File: src/rtl/ad9226_frame_packer.sv
// Multi-channel AD9226 frame packer: captures CHANNELS words per kept cycle, decimates, and packs
// SAMPLES captures per FIFO word. Optional test-pattern ramp input is enabled by AD9226_TESTPAT_EN.
module ad9226_frame_packer #(
  parameter int unsigned ADC_BITS = 12,
  parameter int unsigned CHANNELS = 2,
  parameter int unsigned SAMPLES  = 20,
  parameter int unsigned DECIM_W  = 8,
  parameter int unsigned CNT_W    = 16
) (
  input  logic                                   sys_clk,
  input  logic                                   reset_n,
  input  logic                                   enable,
  input  logic [DECIM_W-1:0]                     decim,
  input  logic                                   clear_stat,
  input  logic                                   fifo_full,
`ifdef AD9226_TESTPAT_EN
  input  logic                                   testpat,
`endif
  input  logic [CHANNELS*ADC_BITS-1:0]           data_in,
  output logic                                   fifo_write_enable,
  output logic [CHANNELS*ADC_BITS*SAMPLES-1:0]   data_out,
  output logic [CNT_W-1:0]                       frame_cnt,
  output logic [CNT_W-1:0]                       drop_cnt,
  output logic                                   overflow
);

  localparam int unsigned SLOT_W  = CHANNELS * ADC_BITS;
  localparam int unsigned FRAME_W = SLOT_W * SAMPLES;
  localparam int unsigned IDX_W   = $clog2(SAMPLES);

  typedef enum logic [0:0] {StIdle, StFill} state_e;

  state_e               state_q, state_d;
  logic [IDX_W-1:0]     idx_q, idx_d;
  logic [DECIM_W-1:0]   skip_q, skip_d;
  logic [FRAME_W-1:0]   shadow_q, shadow_d;
  logic [FRAME_W-1:0]   dout_q, dout_d;
  logic                 we_q, we_d;
  logic [CNT_W-1:0]     frames_q, frames_d;
  logic [CNT_W-1:0]     drops_q, drops_d;
  logic                 ovf_q, ovf_d;

  logic                 keep;
  logic                 last;
  logic [SLOT_W-1:0]    capture;
  logic [FRAME_W-1:0]   frame_next;

  assign keep = (state_q == StFill) && enable && (skip_q == '0);
  assign last = keep && (idx_q == IDX_W'(SAMPLES - 1));

`ifdef AD9226_TESTPAT_EN
  logic [ADC_BITS-1:0] ramp_q;

  always_ff @(posedge sys_clk or negedge reset_n) begin
    if (!reset_n) begin
      ramp_q <= '0;
    end else if (keep) begin
      ramp_q <= ramp_q + 1'b1;
    end
  end

  always_comb begin
    capture = data_in;
    if (testpat) begin
      for (int c = 0; c < CHANNELS; c++) begin
        capture[c*ADC_BITS +: ADC_BITS] = ramp_q + ADC_BITS'(c);
      end
    end
  end
`else
  assign capture = data_in;
`endif

  // The completing frame includes the capture taken on this very edge.
  always_comb begin
    frame_next = shadow_q;
    frame_next[int'(idx_q)*SLOT_W +: SLOT_W] = capture;
  end

  always_comb begin
    state_d  = state_q;
    idx_d    = idx_q;
    skip_d   = skip_q;
    shadow_d = shadow_q;
    dout_d   = dout_q;
    we_d     = 1'b0;
    frames_d = frames_q;
    drops_d  = drops_q;
    ovf_d    = ovf_q;

    case (state_q)
      StIdle: begin
        if (enable) state_d = StFill;
      end
      StFill: begin
        if (!enable) begin
          state_d = StIdle;
          idx_d   = '0;
          skip_d  = '0;
        end else if (skip_q == '0) begin
          skip_d   = decim;
          shadow_d = frame_next;
          idx_d    = last ? '0 : idx_q + 1'b1;
        end else begin
          skip_d = skip_q - 1'b1;
        end
      end
      default: state_d = StIdle;
    endcase

    if (last) begin
      if (!fifo_full) begin
        dout_d = frame_next;
        we_d   = 1'b1;
        if (frames_q != '1) frames_d = frames_q + 1'b1;
      end else begin
        if (drops_q != '1) drops_d = drops_q + 1'b1;
        ovf_d = 1'b1;
      end
    end

    // Clear beats a coincident completion; the write itself is unaffected.
    if (clear_stat) begin
      frames_d = '0;
      drops_d  = '0;
      ovf_d    = 1'b0;
    end
  end

  always_ff @(posedge sys_clk or negedge reset_n) begin
    if (!reset_n) begin
      state_q  <= StIdle;
      idx_q    <= '0;
      skip_q   <= '0;
      shadow_q <= '0;
      dout_q   <= '0;
      we_q     <= 1'b0;
      frames_q <= '0;
      drops_q  <= '0;
      ovf_q    <= 1'b0;
    end else begin
      state_q  <= state_d;
      idx_q    <= idx_d;
      skip_q   <= skip_d;
      shadow_q <= shadow_d;
      dout_q   <= dout_d;
      we_q     <= we_d;
      frames_q <= frames_d;
      drops_q  <= drops_d;
      ovf_q    <= ovf_d;
    end
  end

  assign fifo_write_enable = we_q;
  assign data_out          = dout_q;
  assign frame_cnt         = frames_q;
  assign drop_cnt          = drops_q;
  assign overflow          = ovf_q;

endmodule

File: config.mk
export PLATFORM = asap7
export DESIGN_NAME = ad9226_frame_packer
export DESIGN_NICKNAME = d
export VERILOG_FILES = /design/src/rtl/ad9226_frame_packer.sv
export SDC_FILE = /design/constraint.sdc
export NUM_CORES = 2
export LEC_CHECK = 0
export ABC_CLOCK_PERIOD_IN_PS = 311
export BUFFER_PORTS_ARGS = -buffer_cell BUFx2_ASAP7_75t_R
export CAP_MARGIN = 20
export CELL_PAD_IN_SITES_DETAIL_PLACEMENT = 1
export CELL_PAD_IN_SITES_GLOBAL_PLACEMENT = 1
export CORE_MARGIN = 1
export CORE_UTILIZATION = 49
export CORNER = BC
export CTS_CLUSTER_DIAMETER = 5
export DETAILED_ROUTE_END_ITERATION = 10
export GPL_ROUTABILITY_DRIVEN = 0
export HOLD_SLACK_MARGIN = 2.0
export PLACE_DENSITY_LB_ADDON = 0.1
export SYNTH_ARGS = -nofsm -noshare
export SYNTH_HDL_FRONTEND = slang
export SYNTH_SLANG_ARGS = --single-unit
File: constraint.sdc
# times in ps, capacitances in fF
create_clock -name sys_clk -period 311 [get_ports sys_clk]
set_input_delay 15.55 -clock sys_clk [delete_from_list [all_inputs] [get_ports sys_clk]]
set_output_delay 15.55 -clock sys_clk [all_outputs]
set_load 0.5 [all_outputs]
## After elaboration in Yosys (flattened, before gate mapping)

Index checks and enable logic that the tools add are counted.

- Input port bits: 37
- Flip-flop bits (word level): 1008

- Multipliers: 1
- Multiplexer cells: 20
- Bitwise logic cells: 1
- Shift operators: 2
- Equal/unequal tests: 5
- $add $sub $neg: 5
- Reduce and logical (&&, ||, !) cells: 14

Operators by type and width:

| cell | number |
|---|---|
| 480-bit bitwise mux | 1 |
| 24-bit by 34-bit variable shift with 480-bit output, first input constant | 1 |
| 24-bit by 34-bit indexed part select with 480-bit output | 1 |
| 16-bit 2-to-1 mux | 8 |
| 10-bit negator with 34-bit output | 1 |
| 16-bit by 1-bit adder with 16-bit output, second input constant | 2 |
| 16-bit != test, second input constant | 2 |
| 8-bit 2-to-1 mux | 2 |
| 5-bit 2-to-1 mux | 3 |
| 3-bit AND reduction | 3 |
| 8-bit logical NOT | 1 |
| 2-bit nonzero test | 4 |
| 8-bit by 1-bit subtractor with 8-bit output, second input constant | 1 |
| 5-bit by 2-bit multiplier with 7-bit output, second input constant | 1 |
| 1-bit 2-to-1 mux | 6 |
| 2-bit AND reduction | 3 |
| 5-bit by 1-bit adder with 5-bit output, second input constant | 1 |
| 5-bit == test, second input constant | 1 |
| 1-bit logical AND | 3 |
| 2-bit by 1-bit != test with 1-bit output, second input constant | 1 |
| 2-bit != test, second input constant | 1 |
| 1-bit NOT | 1 |

## Longest topological paths before layout

- Depth in word-level cells: 6
- Depth in mapped cells: 9

## Worst setup path after synthesis

OpenSTA, ideal clock, no wires.

- Kind: reg-to-reg
- Start: reg idx_q[1]
- End: reg shadow_q[330]
- Data arrival time: 215.6 ps
- Path slack: 80.8 ps
- Buffers on the path: 4
- Setup time: 14.7 ps
- Clock period less this slack: 230.2 ps
- Data required time: 296.3 ps
- Stages on the path, launching flop included: 9
- Cell sequence: DFFASRHQNx1 > BUFx3 > BUFx2 > AND4x1 > BUFx3 > NAND2x1 > BUFx3 > NAND2x1 > OA21x2

- Word-level cells in the longest chain between the ends: 4
- Elaborated cells on any way between the ends: 5
- Classes of those cells: add/sub: 1; mul: 1; shift: 2; mux: 1

RTL lines:

| what | RTL line | source |
|---|---|---|
| start: declaration | 34 | `logic [IDX_W-1:0] idx_q, idx_d;` |
| start signal: assignment | 143 | `idx_q <= idx_d;` |
| 5-bit by 2-bit multiplier with 7-bit output (*) | 77 | `frame_next[int'(idx_q)*SLOT_W +: SLOT_W] = capture;` |
| 10-bit negator with 34-bit output (*) | 77 |  |
| 24-bit by 34-bit indexed part select with 480-bit output / 24-bit by 34-bit variable shift with 480-bit output (equally long branches) | 77 |  |
| 480-bit bitwise mux (*) | 77 |  |
| end signal: assignment | 145 | `shadow_q <= shadow_d;` |
| end: declaration | 36 | `logic [FRAME_W-1:0] shadow_q, shadow_d;` |

Mark *: on every way between the ends. The rest lies on a longest branch, timed or not.
A chain may end at the register's enable or synchronous reset.

## Worst setup path in the final report

- Start: reg idx_q[0]
- End: reg shadow_q[134]

The elaborated chain is that of the path after synthesis.

==> flow_summary.json <==
{
  "start_kind": "flop",
  "cts_buffers": 145,
  "period_minus_slack_ps": 312,
  "area_growth_pct": 24.0,
  "post_synth_fa_ha_maj_area_fraction_pct": 0,
  "worst_r2r_endpoint": "shadow_q[134]$_DFFE_PN0P_",
  "routedWlPerCell_um": 3.17,
  "synthSimpleGateAreaFrac_pct": 13.0,
  "drv_slew": 14,
  "grt_max_degree": 120,
  "arrival_ps": 395,
  "cts_root_buf": "BUFx8",
  "clk_pin_slew_ps": 7,
  "drive_gt1_share_pct": 34.1,
  "routed_wirelength_um": 20900,
  "cpLargestDelayFamily": "simple AND/OR/NAND/NOR gates",
  "max_freq_mhz": 3200,
  "combPwrFrac_pct": 15.2,
  "drc": 0,
  "finalCritPeriodShare_pct": 100,
  "clockBufferDepth": 3,
  "hold_class": "in2async",
  "io_pins": 551,
  "initial_core_util_pct": 49.5,
  "max_stage_delay_ps": 58,
  "failed_checks": "slew limit, setup timing",
  "final_cell_area_um2": 845,
  "grt.overflow.total": 0,
  "outcome": "finished with violations",
  "yosysWarnings": 1,
  "r2r-start": "idx_q[0]$_DFFE_PN0P_",
  "core_area_mm2": 0.00138,
  "firstDrtPassIters": 7,
  "syn-cell-area_um2": 681,
  "synth_compound_area_share_pct": 24.2,
  "yosysUniqueCellTypes": 42,
  "dpl.hpwl_um": 14100,
  "required_ps": 394,
  "synth_comb_area_leader": "compound AO/OA/AOI/OAI gates",
  "r2r_cells": 6,
  "p_int_mw": 9.86,
  "p_leak_nw": 524,
  "power.total_mw": 14.0,
  "synth_seq_area_share_pct": 54.8,
  "slew_headroom_pct": -1.82,
  "num_antenna_cells": 0,
  "postCtsSetupBuffers": 0,
  "cp_num_buf_inv": 2,
  "pwr-share-clk_pct": 55.0,
  "peakVddDrop_v": 0.00786,
  "clock-sinks": 984,
  "nets": 6173,
  "vias": 51500,
  "cp-end-kind": "flop",
  "crit_type": "reg2reg",
  "synth_ff_type": "DFFASRHQNx1",
  "io_buffers": 550,
  "p_sw_share_pct": 29.6,
  "avgViaCountPerCell": 7.81,
  "ys_seq_elements": 984,
  "critPathSlowestCell": "DFFASRHQNx1",
  "wl_m2_um": 6830,
  "rsz0062_at_grt": "no",
  "share_seq_of_total_power_pct": 29.8,
  "setup_viol": 2,
  "skew_ps": 10.3,
  "netlist_instances": 4422,
  "fin_setup_tns_ps": -1.65,
  "row_count": 137,
  "ff2ff_setup_slack_ps": -1,
  "placed_area_um2": 764,
  "final_antenna_net_count": 0,
  "clock_latency_ps": 96,
  "die_area_mm2": 0.00154,
  "worstPathCellList": "BUFx6f > INVx5 > AND5x1 > AND2x2 > NOR2x1 > AO21x1",
  "synth_xor_area_share_pct": 0.118,
  "wl_m3_um": 10400,
  "fp.dieW_um": 39.3,
  "cts.htree.levels": 4,
  "fin_ws_ps": -1.17,
  "dr.first_iter.drc_count": 1411,
  "cts_tree": "built",
  "worst_slew_pin_slew_ps": 326,
  "route.top_layer_used": "M6",
  "grt_usage_pct": 16.0,
  "route.m4.wl_um": 3030,
  "grt_pass1_wl_um": 29900,
  "power_density_mw_per_mm2": 16600,
  "die_h_um": 39.3,
  "power_switching_mw": 4.15,
  "synth_area_per_cell_um2": 0.154,
  "hold_viol_final": 0,
  "path_max_fanout": 40,
  "async_reset_ff_share_pct": 100,
  "nFillCells": 9702,
  "grt_pass1_vias": 46100,
  "max-cap-violations": 0
}
## Yosys cell counts, drive strengths merged, types with 5 or more instances
library cell    n  area (µm²)
OR4            12        1.22
BUF           352        30.0
OR5             7       0.816
AO21          300        26.2
NOR2           71        6.27
AO221           6       0.875
OA21          713        72.8
AO22           21        2.76
AO31            5        1.17
OA211         110        12.8
INV           541        23.8
DFFASRHQN     984         373
AND3          157        13.8
AO32           50        5.83
AND4           22        2.26
AND5           14        2.16
AOI21         221        25.8
AND2           60        5.25
NAND2         604        53.9
OAI21         132        15.4
NAND3           7        1.12
OR2             6       0.525
OR3            12        1.06
## flip-flops by register name, summed over array words and instances (netlist names)
signal / cells
shadow_q: 456
fifo_write_enable: 1
overflow: 1
frame_cnt: 16
skip_q: 8
data_out: 480
drop_cnt: 16
state_q: 1
idx_q: 5
## how the worst max path moves through the flow
stage,cells after the start,endpoint,from
after floorplan,8,shadow_q[330]$_DFFE_PN0P_,idx_q[1]$_DFFE_PN0P_
after global routing,6,shadow_q[134]$_DFFE_PN0P_,idx_q[0]$_DFFE_PN0P_
after detailed placement,6,shadow_q[134]$_DFFE_PN0P_,idx_q[0]$_DFFE_PN0P_
after global placement,6,shadow_q[133]$_DFFE_PN0P_,idx_q[0]$_DFFE_PN0P_
final,6,shadow_q[134]$_DFFE_PN0P_,idx_q[0]$_DFFE_PN0P_
after CTS,6,data_out[345]$_DFFE_PN0P_,idx_q[0]$_DFFE_PN0P_
## per-stage QoR
stage	std cells	setup WS, ps	hold slack [ps]	utilization [%]
after floorplan	5405	80.8	-1.35	-
after CTS	6589	16.4	2.29	61.4
after global routing	6589	1.63	5.39	61.4
after detailed placement	6116	25.8	25.9	55.5
final	6589	-1.17	0.828	61.4
after global placement	6116	30.7	26.5	55.5
## worst min-delay path: cells and delay by family
family	cells	cell delay, ps
buffers and inverters	6	86
## cells in the final DEF (no fill, tap or decap), types with 13 or more instances in the layout
master | netlist | routed
AND4x1 | 21 | 20
BUFx6f | 24 | 59
NAND2x2 | 18 | 20
BUFx2 | 193 | 783
AO21x1 | 300 | 300
AND3x1 | 152 | 152
INVx5 | 0 | 20
AOI21x1 | 221 | 221
NAND2x1 | 586 | 584
NOR2x1 | 70 | 70
BUFx8 | 0 | 15
INVx3 | 1 | 13
AO22x1 | 21 | 21
INVx1 | 536 | 536
DFFASRHQNx1 | 984 | 984
BUFx16f | 0 | 153
OAI21x1 | 132 | 132
OA211x2 | 110 | 110
BUFx3 | 122 | 108
AO32x1 | 50 | 50
AND2x2 | 60 | 59
TIEHIx1 | 1 | 984
OA21x2 | 713 | 713
## power by group through the flow
stage | logic (mW) | clock network [mW] | registers, mW
5_1_grt | 2.19 | 7.90 | 4.18
2_1_floorplan | 1.53 | 0 | 4.20
3_5_place_dp | 1.91 | 0 | 4.22
4_1_cts | 2.06 | 7.71 | 4.16
6_report | 2.14 | 7.70 | 4.17
3_3_place_gp | 1.90 | 0 | 4.22
## cells by family after synthesis
kind of cell / after synthesis
and+or+nand+nor: 974
xor gates and xnor gates: 5
buffers and inverters: 893
DFF: 984
other: 1
AOI/OAI and AO/OA: 1565
## routing by layer
metal,up-vias,global-route usage [%]
M2,29600,36.1
M6,0,0
M3,4141,32.7
M5,10,3.36
M7,-,0
M1,17100,-
M4,664,6.63
## cell type report
| class | instances | area (µm²) | area share, % |
|---|---|---|---|
| tap | 343 | 10.0 | 1.18 |
| tie | 984 | 43.0 | 5.09 |
| inverter | 541 | 23.8 | 2.82 |
| clock buffer | 195 | 55.2 | 6.53 |
| sequential | 984 | 373 | 44.2 |
| clock inverter | 62 | 9.56 | 1.13 |
| multi-input combinational | 2544 | 255 | 30.2 |
| timing repair buffer | 936 | 75.3 | 8.91 |
## what timing repair did
action,4_1_cts,5_1_grt
hold buffers,216,0
endpoints found under the hold margin,1032,0
endpoints found under the setup margin,0,24
resized for setup,0,2
(Power assumes the default switching activity.)
